--- config.mk ---
export PLATFORM = asap7
export DESIGN_NAME = instr_fetch
export DESIGN_NICKNAME = d
export VERILOG_FILES = /design/src/rtl/fetch_pkg.sv /design/src/rtl/fetch_timeout.sv /design/src/rtl/instr_fetch.sv
export SDC_FILE = /design/constraint.sdc
export NUM_CORES = 1
export LEC_CHECK = 0
export CAP_MARGIN = 20
export CORE_MARGIN = 1.5
export CORE_UTILIZATION = 45
export CORNER = WC
export DETAILED_ROUTE_END_ITERATION = 10
export DONT_BUFFER_PORTS = 1
export HOLD_SLACK_MARGIN = 2.0
export PLACE_DENSITY = 0.74
export SYNTH_ARGS = -nofsm -noshare
export SYNTH_HDL_FRONTEND = slang
export SYNTH_HIERARCHICAL = 1
export SYNTH_MINIMUM_KEEP_SIZE = 0
export SYNTH_SLANG_ARGS = --single-unit
--- constraint.sdc ---
# times in ps, capacitances in fF
create_clock -name clk -period 484 [get_ports clk]
set_input_delay 0 -clock clk [delete_from_list [all_inputs] [get_ports clk]]
set_output_delay 0 -clock clk [all_outputs]
set_load 5 [all_outputs]
--- src/rtl/fetch_pkg.sv ---
// Shared fetch-core definitions: FSM state encodings, fault codes and the
// default WAIT timeout used by the instruction fetch unit.
package fetch_pkg;

  typedef enum logic [1:0] {
    ST_REQ   = 2'd0,
    ST_WAIT  = 2'd1,
    ST_HOLD  = 2'd2,
    ST_FAULT = 2'd3
  } fetch_state_e;

  typedef enum logic [1:0] {
    FC_NONE     = 2'b00,
    FC_MISALIGN = 2'b01,
    FC_BUS      = 2'b10,
    FC_TIMEOUT  = 2'b11
  } fault_code_e;

  localparam int TIMEOUT_DEFAULT = 16;
  localparam int TCNT_W          = 8;

endpackage

--- src/rtl/fetch_timeout.sv ---
// WAIT-state cycle counter. Cleared when a request is accepted, advanced on
// every WAIT cycle with no response; expired flags the last allowed cycle.
module fetch_timeout
  import fetch_pkg::*;
#(
  parameter int TIMEOUT = TIMEOUT_DEFAULT
) (
  input  logic clk,
  input  logic rst_n,
  input  logic clear,
  input  logic enable,
  output logic expired
);

  localparam logic [TCNT_W-1:0] LIMIT = TCNT_W'(TIMEOUT - 1);

  logic [TCNT_W-1:0] cnt;

  // Counter: clear has priority over increment.
  always_ff @(posedge clk or negedge rst_n) begin
    if (!rst_n) begin
      cnt <= '0;
    end else if (clear) begin
      cnt <= '0;
    end else if (enable) begin
      cnt <= cnt + 1'b1;
    end
  end

  assign expired = (cnt == LIMIT);

endmodule

--- src/rtl/instr_fetch.sv ---
// Instruction fetch unit: issues one aligned request per instruction, holds
// the returned word for decode, and parks in a sticky FAULT state on a
// misaligned pc, a bus error or a response timeout.
module instr_fetch
  import fetch_pkg::*;
#(
  parameter int TIMEOUT = TIMEOUT_DEFAULT
) (
  input  logic        clk,
  input  logic        rst_n,
  input  logic [31:0] pc,
  output logic        pc_en,
  output logic        mem_req_valid,
  input  logic        mem_req_ready,
  output logic [31:0] mem_req_addr,
  input  logic        mem_rsp_valid,
  input  logic [31:0] mem_rsp_data,
  input  logic        mem_rsp_err,
  output logic        instr_valid,
  output logic [31:0] instr,
  output logic [31:0] instr_pc,
  input  logic        dec_ready,
  output logic        fault,
  output logic [1:0]  fault_code,
  output logic [31:0] fault_pc
);

  fetch_state_e state;
  fault_code_e  fault_code_q;
  logic         pc_aligned;
  logic         req_fire;
  logic         tmo_clear;
  logic         tmo_enable;
  logic         tmo_expired;

  assign pc_aligned = (pc[1:0] == 2'b00);

  // Request/advance strobes depend on the live pc and dec_ready, so they are
  // combinational; both are gated by rst_n so they drop the instant reset hits.
  assign mem_req_valid = rst_n && (state == ST_REQ) && pc_aligned;
  assign mem_req_addr  = pc;
  assign req_fire      = mem_req_valid && mem_req_ready;
  assign pc_en         = rst_n && (state == ST_HOLD) && dec_ready;

  assign instr_valid = (state == ST_HOLD);
  assign fault       = (state == ST_FAULT);
  assign fault_code  = fault_code_q;

  assign tmo_clear  = (state == ST_REQ) && req_fire;
  assign tmo_enable = (state == ST_WAIT) && !mem_rsp_valid;

  fetch_timeout #(
    .TIMEOUT (TIMEOUT)
  ) u_timeout (
    .clk     (clk),
    .rst_n   (rst_n),
    .clear   (tmo_clear),
    .enable  (tmo_enable),
    .expired (tmo_expired)
  );

  // Fetch FSM with the instruction and fault capture registers.
  always_ff @(posedge clk or negedge rst_n) begin
    if (!rst_n) begin
      state        <= ST_REQ;
      instr        <= '0;
      instr_pc     <= '0;
      fault_code_q <= FC_NONE;
      fault_pc     <= '0;
    end else begin
      case (state)
        ST_REQ: begin
          if (!pc_aligned) begin
            state        <= ST_FAULT;
            fault_code_q <= FC_MISALIGN;
            fault_pc     <= pc;
          end else if (req_fire) begin
            state <= ST_WAIT;
          end
        end
        ST_WAIT: begin
          // A response on the timeout-limit cycle takes precedence.
          if (mem_rsp_valid) begin
            if (mem_rsp_err) begin
              state        <= ST_FAULT;
              fault_code_q <= FC_BUS;
              fault_pc     <= pc;
            end else begin
              state    <= ST_HOLD;
              instr    <= mem_rsp_data;
              instr_pc <= pc;
            end
          end else if (tmo_expired) begin
            state        <= ST_FAULT;
            fault_code_q <= FC_TIMEOUT;
            fault_pc     <= pc;
          end
        end
        ST_HOLD: begin
          if (dec_ready) begin
            state <= ST_REQ;
          end
        end
        ST_FAULT: begin
          state <= ST_FAULT;
        end
        default: begin
          state <= ST_FAULT;
        end
      endcase
    end
  end

endmodule

==> results of run 1 <==
[flip-flops by register name, summed over array words and instances, names as in the netlist]
name           cells
fault_code         2
u_timeout/cnt      8
instr_pc          32
fault_pc          32
state              2
instr             32
[routing by layer]
metal  share of wire  up-vias
M1                 -     2203
M2              0.29     3240
M3              0.49      628
M4              0.15      127
M5             0.066        0
M6                 0        0
M7                 0        -
[cells in the final DEF (no fill, tap or decap), types with 2 or more instances in the layout]
master and count:
OR3x1 4, BUFx8 3, BUFx4 9, BUFx2 312, NOR2x1 4, AO21x2 28
INVx4 2, AO21x1 73, BUFx3 3, BUFx6f 4, AND3x1 40, OR4x1 4
NAND2x1 5, OR2x2 3, OA211x2 2, INVx1 104, TIEHIx1 108, BUFx10 2
XOR2x2 2, DFFASRHQNx1 108, OA21x2 2, AND2x2 67
[worst min path at each step]
stage / slack [ps] / depth (start not counted) / start / endpoint
global route: 2 / 5 / mem_req_ready / u_timeout/cnt[5]
floorplan: -28 / 0 / rst_n / fault_code[0]
finish: 9 / 5 / mem_req_ready / u_timeout/cnt[4]
CTS: -55 / 3 / mem_req_ready / state[0]
global placement: -24 / 0 / rst_n / instr[8]
detailed placement: -24 / 0 / rst_n / instr[3]
[what timing repair did]
item / in CTS / in global routing
hold buffers: 139 / 165
setup endpoints to repair: 4 / 34
pin swaps: 0 / 0
setup buffers: 0 / 1
gates cloned: 0 / 0
endpoints found under the hold margin: 248 / 107
[cell usage after synthesis]
master / instances / area share
AND3x1: 40 / 0.048
BUFx3: 8 / 0.0096
XOR2x2: 2 / 0.0044
OR3x1: 4 / 0.0048
DFFASRHQNx1: 108 / 0.56
NOR2x1: 4 / 0.0048
INVx2: 1 / 0.00080
BUFx6f: 5 / 0.010
AND2x4: 1 / 0.0020
BUFx2: 43 / 0.043
AO32x1: 1 / 0.0016
OA21x2: 2 / 0.0028
NAND2x2: 1 / 0.0020
AND4x1: 1 / 0.0014
INVx1: 104 / 0.063
NAND2x1: 5 / 0.0060
OR4x1: 4 / 0.0056
AND5x1: 1 / 0.0016
AO21x1: 73 / 0.088
AND2x2: 67 / 0.081
BUFx4f: 3 / 0.0048
OR5x1: 1 / 0.0016
OAI21x1: 1 / 0.0016
OR2x2: 3 / 0.0036
AO21x2: 28 / 0.039
TIEHIx1: 2 / 0.0012
OA211x2: 2 / 0.0032
[power by group through the flow]
stage | Sequential, mW | Clock (mW) | Combinational [mW]
after CTS | 0.386 | 0.118 | 0.606
after global placement | 0.392 | 0 | 0.508
final | 0.389 | 0.117 | 0.668
after global routing | 0.393 | 0.124 | 0.691
after detailed placement | 0.393 | 0 | 0.514
after floorplan | 0.390 | 0 | 0.485
[stage by stage]
stage / total power [mW] / setup TNS [ps] / std cells / worst slack [ps] / instance area (um^2)
3_5_place_dp: 0.907 / 0 / 670 / 7.55 / 76.4
5_1_grt: 1.21 / -110 / 991 / -8.25 / 101
2_1_floorplan: 0.875 / -196 / 621 / -6.72 / 77.3
3_3_place_gp: 0.900 / 0 / 670 / 17.5 / 76.4
4_1_cts: 1.11 / 0 / 825 / 3.87 / 88.6
6_report: 1.17 / 0 / 991 / 5.02 / 101
[cells by family after synthesis]
kind of cell              Yosys count  share of synthesized area
xor gates and xnor gates            2                    0.00442
DFF                               108                      0.564
and+or+nand+nor                   132                      0.163
AOI/OAI and AO/OA                 107                      0.137
other                               2                    0.00121
buffers and inverters             164                      0.131
[area by class of cell]
class	instances	area (um^2)
flip-flops and latches	108	40.9
inverters	105	4.61
clock inverters	4	0.350
tie cells	108	4.72
repair buffers	321	23.9
clock buffers	12	1.50
well taps	92	2.68
multi-input cells	241	22.0
fillers	677	56.2
[critical path, stage by stage, from the launching register on]
cell         delay (ps)
DFFASRHQNx1         102
OR4x1                67
INVx1                16
AND5x1               62
OR3x1                31
OA211x2              58
BUFx6f               42
AND3x1               41
AO21x2               27
==> qor.txt, run 1 <==
outcome: completed
power density cells: 11,600 nW/um^2
clk buf depth: 2
Final Hold Vio Count: 0
maximum VDD drop: 0.00309 V
crit start category: flop
Cells after Synth: 515
Routed Antenna Nets: 0
WL M2: 600 um
H-tree depth: 3
M3 WL: 1030 um
first-pass GRT wire length: 2690 um
drt drc: 0
Fmax: 2.09 GHz
M4 Use GR: 0.0458
Critical Path End Type: flop
grt ovf: 0
Final Util: 0.642
Post-Syn Area per Cell: 0.141 um^2
Leak: 973 nW
Critical Path Sink: fault_pc[26]
share of total power in combinational logic: 0.569
Initial DRC Count: 169
Buffers on Ports: 0
largest net degree at the start of global routing: 109
via/cell ratio: 6.25
CP arrival: 549 ps
Global Route M3 Usage: 0.170
area grow syn2layout: 38.9%
Clock Skews: 7.93 ps
Routed WL per cell: 2.11 um
row count: 46
crit path time final: 479 ps
Sw Ratio: 0.416
Chip Width: 15.7 um
Initial Utilization: 0.462
grt M2 use: 0.174
GRT Overall Usage: 0.0866
gr busiest metal: M2
fin. max-slew vios: 0
Hold Path Class: input port to flop
gpl congestion: 0.568
yosys warns: 33
iteration count of the initial detailed-routing pass: 3
worst path required time: 554 ps
Die H: 15.7 um
sequential area share after synthesis: 0.564
vias: 6,198
setup slack, reg-to-reg: 5 ps
Worst setup startpoint: u_timeout/cnt[2]
Distinct cells, synth: 27
Worst R2R End: fault_pc[26]
M4 wire len: 323 um
proportion of layout cells with a drive suffix above 1: 0.494
vias in the first global route: 5,059
clk root buf: BUFx4
Final Cycle Share: 0.990
Clock transition at path regs: 47 ps
max_slew headroom: 0.211
Sink Count: 108
CTS tree: built
number of synthesized register bits: 108
core footprint: 157 um^2
final setup fails: 0
Mapped Area: 72.6 um^2
Worst-Margin Slew: 253 ps
Detailed Route WL: 2090 um
Min Hold Slack: 8.65 ps
critical path class: flop to flop
clock latency on the worst-skew pair: 99 ps
hpwl dp: 1130 um
Max FO, Critical Path: 14
reg2reg path depth: 8
number of max-cap violations: 0
internal power: 0.685 mW
Psw: 0.488 mW
unrepaired setup endpoints after global routing: yes
Layout Nets: 964
CTS Buf Count: 9
# diodes: 0
clock share of power: 0.100
total I/O pin count: 204
sequential share of power: 0.331
Die Footprint: 246 um^2
worst r2r src: u_timeout/cnt[2]
No activity file was read; power rests on OpenSTA's default activity.
==> inputs of run 2 (changes only) <==
ABC_AREA = 1   (was default)
==> qor.txt, run 2 <==
clock latency on the worst-skew pair: 98 ps (about the same)
power density cells: 10,900 nW/um^2 (-6.7%)
CTS tree: built
CP max stage delay: 99 ps (-3 ps)
Routed Antenna Nets: 0 (unchanged)
core footprint: 192 um^2 (+22%)
Chip Width: 16.9 um (+8.0%)
maximum VDD drop: 0.00290 V (-6.1%)
overall power: 1.27 mW (+7.9%)
number of max-cap violations: 0 (unchanged)
biggest regs: fault_pc: 32 flops, instr: 32 flops, instr_pc: 32 flops
sequential area share after synthesis: 0.468 (-0.0965)
Routed WL per cell: 2.15 um (+2.2%)
clk root buf: BUFx4
Final Hold Vio Count: 0 (unchanged)
grt ovf: 0 (unchanged)
area leader, netlist: DFFASRHQNx1
drt drc: 0 (unchanged)
total I/O pin count: 204 (unchanged)
Buffers on Ports: 0 (unchanged)
Detailed Route WL: 2350 um (+13%)
Distinct cells, synth: 31 (+15%)
hpwl dp: 1310 um (+16%)
crit start category: flop
Die H: 16.9 um (+8.0%)
Mapped Area: 87.6 um^2 (+21%)
Post-Syn Area per Cell: 0.152 um^2 (+8.1%)
worst path required time: 552 ps (-2 ps)
GRT Overall Usage: 0.0797 (-0.00693)
CP arrival: 545 ps (-4 ps)
Clock Skews: 7.72 ps (-0.211 ps)
iteration count of the initial detailed-routing pass: 3 (unchanged)
area grow syn2layout: 33.0%
Initial DRC Count: 96 (-43%)
proportion of layout cells with a drive suffix above 1: 0.423 (-0.0706)
H-tree depth: 3 (unchanged)
CP max stage cell: DFFASRHQNx1
synth cell count leaders: INVx1 (112), DFFASRHQNx1 (108), NOR2x1 (71), AOI21x1 (67), OAI21x1 (42)
Yosys top cell area share: 0.468 (-0.0965)
Sink Count: 108 (unchanged)
vias in the first global route: 5,525 (+9.2%)
most frequent cells in the layout: BUFx2 (341), INVx1 (112), DFFASRHQNx1 (108), TIEHIx1 (108), NOR2x1 (71)
Die Footprint: 287 um^2 (+17%)
yosys warns: 33 (unchanged)
CTS Buf Count: 9 (unchanged)
Worst-Margin Slew: 271 ps (+18.3 ps)
CP dominant cell by count: BUFx2
Leak: 1120 nW (+15%)
Clock transition at path regs: 46 ps (about the same)
Min Hold Slack: 1.76 ps (-6.88 ps)
Placed Area: 90.1 um^2 (+18%)
vias: 6,820 (+10%)
Hold Path Class: input port to async pin
largest net degree at the start of global routing: 109 (unchanged)
largest cells by area after synthesis: DFFASRHQNx1 (47%), AOI21x1 (8.9%), NOR2x1 (7.1%)
Final Util: 0.607 (-0.0352)
asr flop ratio synth: 1.00 (unchanged)
setup slack at placement: 43.3 ps (+35.7 ps)
commonest non-fill, non-tap cell in the layout: BUFx2
first-pass GRT wire length: 2910 um (+8.1%)
top-count cell post-synth: INVx1
# diodes: 0 (unchanged)
setup ws final: 7.94 ps (+2.92 ps)
non-filler instance count after layout: 1,092 (+10%)
setup TNS: 0 ps (unchanged)
fin area: 116 um^2 (+16%)
final setup fails: 0 (unchanged)
row count: 51 (+11%)
Cells after Synth: 575 (+12%)
outcome: completed
dpl cells: 742 (+11%)
Layout Nets: 1,056 (+9.5%)
Fmax: 2.10 GHz (+0.61%)
clk buf depth: 2 (unchanged)
Initial Utilization: 0.456 (-0.00602)
number of synthesized register bits: 108 (unchanged)
fin. max-slew vios: 0 (unchanged)
Final Cycle Share: 0.984 (-0.00603)
via/cell ratio: 6.25 (-0.14%)
crit path time final: 476 ps (-2.92 ps)
setup slack, reg-to-reg: 8 ps (+3 ps)
Critical Path End Type: flop
max_slew headroom: 0.154 (-0.0571)
Post-CTS Repair Setup Buffers: 0 (unchanged)
critical path class: flop to flop
Max FO, Critical Path: 23 (+9)
Top FF cell, synth: DFFASRHQNx1
worst path cell trace: BUFx2 > OR4x1 > BUFx3 > BUFx5 > NOR2x1 > BUFx2 > AOI21x1 > BUFx2
gpl congestion: 0.550 (-3.1%)
run 2: cell types whose count changed after synthesis, moves of 35 or more:
cell	previous run	this run
AND2x2	67	1
AND3x1	40	4
AO21x1	73	1
AOI21x1	0	67
NAND3x1	0	35
NOR2x1	4	71
OAI21x1	1	42
run 2: routing by layer:
| layer | wire length [um] | GRT usage | part of all wire |
|---|---|---|---|
| M2 | 734 | 0.168 | 0.31 |
| M3 | 1190 | 0.160 | 0.50 |
| M4 | 304 | 0.0377 | 0.13 |
| M5 | 124 | 0.0259 | 0.053 |
| M6 | 0 | 0 | 0 |
| M7 | 0 | 0 | 0 |
run 2: cell type report:
type,count,area (um^2)
Fill cell,792,75.4
Sequential cell,108,40.9
Multi-Input combinational cell,287,34.1
Timing Repair Buffer,355,26.6
Inverter,117,5.32
Tie cell,108,4.72
Tap cell,102,2.97
Clock buffer,11,1.33
Clock inverter,4,0.379
run 2: cell families after synthesis:
family,after synthesis,share of synthesized area
simple gates,175,0.239
flops,108,0.468
compound gates,112,0.151
other cells,2,0.000999
buf+inv,178,0.142
run 2: timing repair:
| item | CTS | global route |
|---|---|---|
| hold buffers | 152 | 183 |
| hold endpoints to repair | 248 | 100 |
| setup endpoints to repair | 0 | 1 |
run 2: path summary, 6_finish.rpt:
kind / cells past startpoint / startpoint / endpoint
min: 4 / rst_n / instr[3]
min reg2reg: 1 / instr[10] / instr[10]
max reg2reg: 8 / state[0] / instr[19]
max in group asynchronous: 4 / rst_n / fault_code[0]
min in group clk: 6 / mem_rsp_data[10] / instr[10]
max: 8 / state[0] / instr[19]
run 2: worst max-delay path, delay by kind of cell, from the launching register on:
kind | cells | cell delay [ps]
AND/OR/NAND/NOR | 2 | 77
AO/OA/AOI/OAI | 1 | 20
flip-flops | 1 | 99
buffers and inverters | 5 | 243
run 2: power by group:
group	leakage, nW	total, mW	switching [mW]	internal [mW]
Sequential	279	0.450	0.0735	0.376
Clock	29.7	0.112	0.0685	0.0439
Combinational	812	0.704	0.485	0.218
Total	1120	1.27	0.627	0.638
==> inputs of run 3 (changes only) <==
CORE_ASPECT_RATIO = 1.25   (was default)
==> qor.txt, run 3 (synthesis results as in run 2) <==
grt ovf: 0 (unchanged)
Critical Path End Type: flop
failing checks: hold timing, slew limit
Max FO, Critical Path: 25 (+8.7%)
non-filler instance count after layout: 1,105 (+1.2%)
clock latency on the worst-skew pair: 98 ps (about the same)
CTS tree: built
GRT Overall Usage: 0.0824 (+0.00272)
Initial DRC Count: 110 (+15%)
most frequent cells in the layout: BUFx2 (341), INVx1 (112), DFFASRHQNx1 (108), TIEHIx1 (108), NOR2x1 (71)
overall power: 1.28 mW (+0.79%)
Die H: 18.6 um (+9.7%)
drt drc: 0 (unchanged)
worst r2r src: state[1]
gpl congestion: 0.576 (+4.6%)
Critical Path Sink: instr[0]
Final Util: 0.611 (+0.00443)
Hold Path Class: input port to async pin
Worst R2R End: instr[0]
first-pass GRT wire length: 3040 um (+4.6%)
area grow syn2layout: 33.5%
Detailed Route WL: 2280 um (-2.9%)
worst path required time: 557 ps (+5 ps)
Final Cycle Share: 0.978 (-0.00574)
Sink Count: 108 (unchanged)
crit path time final: 473 ps (-2.78 ps)
Worst-Margin Slew: 429 ps (+158 ps)
Buffers on Ports: 0 (unchanged)
setup slack at placement: 35.4 ps (-7.85 ps)
Die Footprint: 288 um^2 (+0.18%)
iteration count of the initial detailed-routing pass: 4 (+1)
setup ws final: 10.7 ps (+2.78 ps)
maximum VDD drop: 0.00302 V (+4.2%)
Clock Skews: 8.79 ps (+1.07 ps)
row count: 57 (+12%)
Worst setup startpoint: state[1]
max_slew headroom: -0.340 (-0.494)
Placed Area: 90.4 um^2 (+0.37%)
CP arrival: 546 ps (+2 ps)
WL M2: 717 um (-2.3%)
Routed WL per cell: 2.07 um (-4.1%)
outcome: complete, but fails checks
# diodes: 0 (unchanged)
critical path class: flop to flop
Initial Utilization: 0.458 (+0.00167)
fin. max-slew vios: 57 (+57)
Routed Antenna Nets: 0 (unchanged)
setup slack, reg-to-reg: 11 ps (+3 ps)
largest net degree at the start of global routing: 109 (unchanged)
setup TNS: 0 ps (unchanged)
dpl cells: 753 (+1.5%)
Final Hold Vio Count: 9 (+9)
crit start category: flop
vias in the first global route: 5,652 (+2.3%)
proportion of layout cells with a drive suffix above 1: 0.424 (+0.000582)
via/cell ratio: 6.04 (-3.2%)
Chip Width: 15.5 um (-8.7%)
clk root buf: BUFx4
number of max-cap violations: 0 (unchanged)
total I/O pin count: 204 (unchanged)
M3 WL: 1180 um (-0.93%)
final setup fails: 0 (unchanged)
Layout Nets: 1,056 (unchanged)
CTS Buf Count: 9 (unchanged)
Clock transition at path regs: 50 ps (+3 ps)
core footprint: 191 um^2 (-0.36%)
clk buf depth: 2 (unchanged)
H-tree depth: 3 (unchanged)
reg2reg path depth: 9 (+1)
Min Hold Slack: -24.7 ps (-26.4 ps)
M4 wire len: 298 um (-2.0%)
power density cells: 10,900 nW/um^2 (+0.42%)
biggest regs: fault_pc: 32 flops, instr: 32 flops, instr_pc: 32 flops
Fmax: 2.11 GHz (+0.59%)
FILL cells: 843 (+6.4%)
Leak: 1120 nW (-0.12%)
fin area: 117 um^2 (+0.36%)
hpwl dp: 1330 um (+1.9%)
commonest non-fill, non-tap cell in the layout: BUFx2
vias: 6,678 (-2.1%)
## run 3: metal layers
layer / track usage / vias to the layer above / part of all wire
M1: - / 2427 / -
M2: 0.165 / 3630 / 0.31
M3: 0.170 / 521 / 0.52
M4: 0.0464 / 100 / 0.13
M5: 0.0213 / 0 / 0.039
M6: 0 / 0 / 0
M7: 0 / - / 0
## run 3: repair_timing
action	in CTS	in global routing
endpoints found under the setup margin	0	15
hold endpoints to repair	246	79
setup buffers	0	2
hold buffers	156	178
## run 3: power breakdown
| part | internal [mW] | switching, mW |
|---|---|---|
| clock | 0.0404 | 0.0688 |
| sequential | 0.376 | 0.0733 |
| combinational | 0.231 | 0.485 |
| total | 0.648 | 0.627 |
## run 3: layout make-up
type	instances	area (um^2)	share of cell area
Sequential cell	108	40.9	0.350
Multi-Input combinational cell	287	34.1	0.292
Timing Repair Buffer	355	26.8	0.229
Inverter	117	5.32	0.0455
Tie cell	108	4.72	0.0404
Tap cell	114	3.32	0.0284
Clock buffer	12	1.27	0.0109
Clock inverter	4	0.394	0.00337
## run 3: how the worst min path moves through the flow
stage,startpoint,end
2_1_floorplan,rst_n,fault_code[0]
3_3_place_gp,rst_n,instr[0]
3_5_place_dp,rst_n,instr[0]
4_1_cts,dec_ready,state[1]
5_1_grt,rst_n,instr[5]
6_report,rst_n,instr[4]
## run 3: worst max-delay path: stages, from the launching register on
cell         delay (ps)
DFFASRHQNx1         104
BUFx2                49
INVx3                26
OR4x1                36
BUFx6f               38
BUFx5                68
NOR2x1               31
BUFx2                36
AOI21x1              18
BUFx2                31
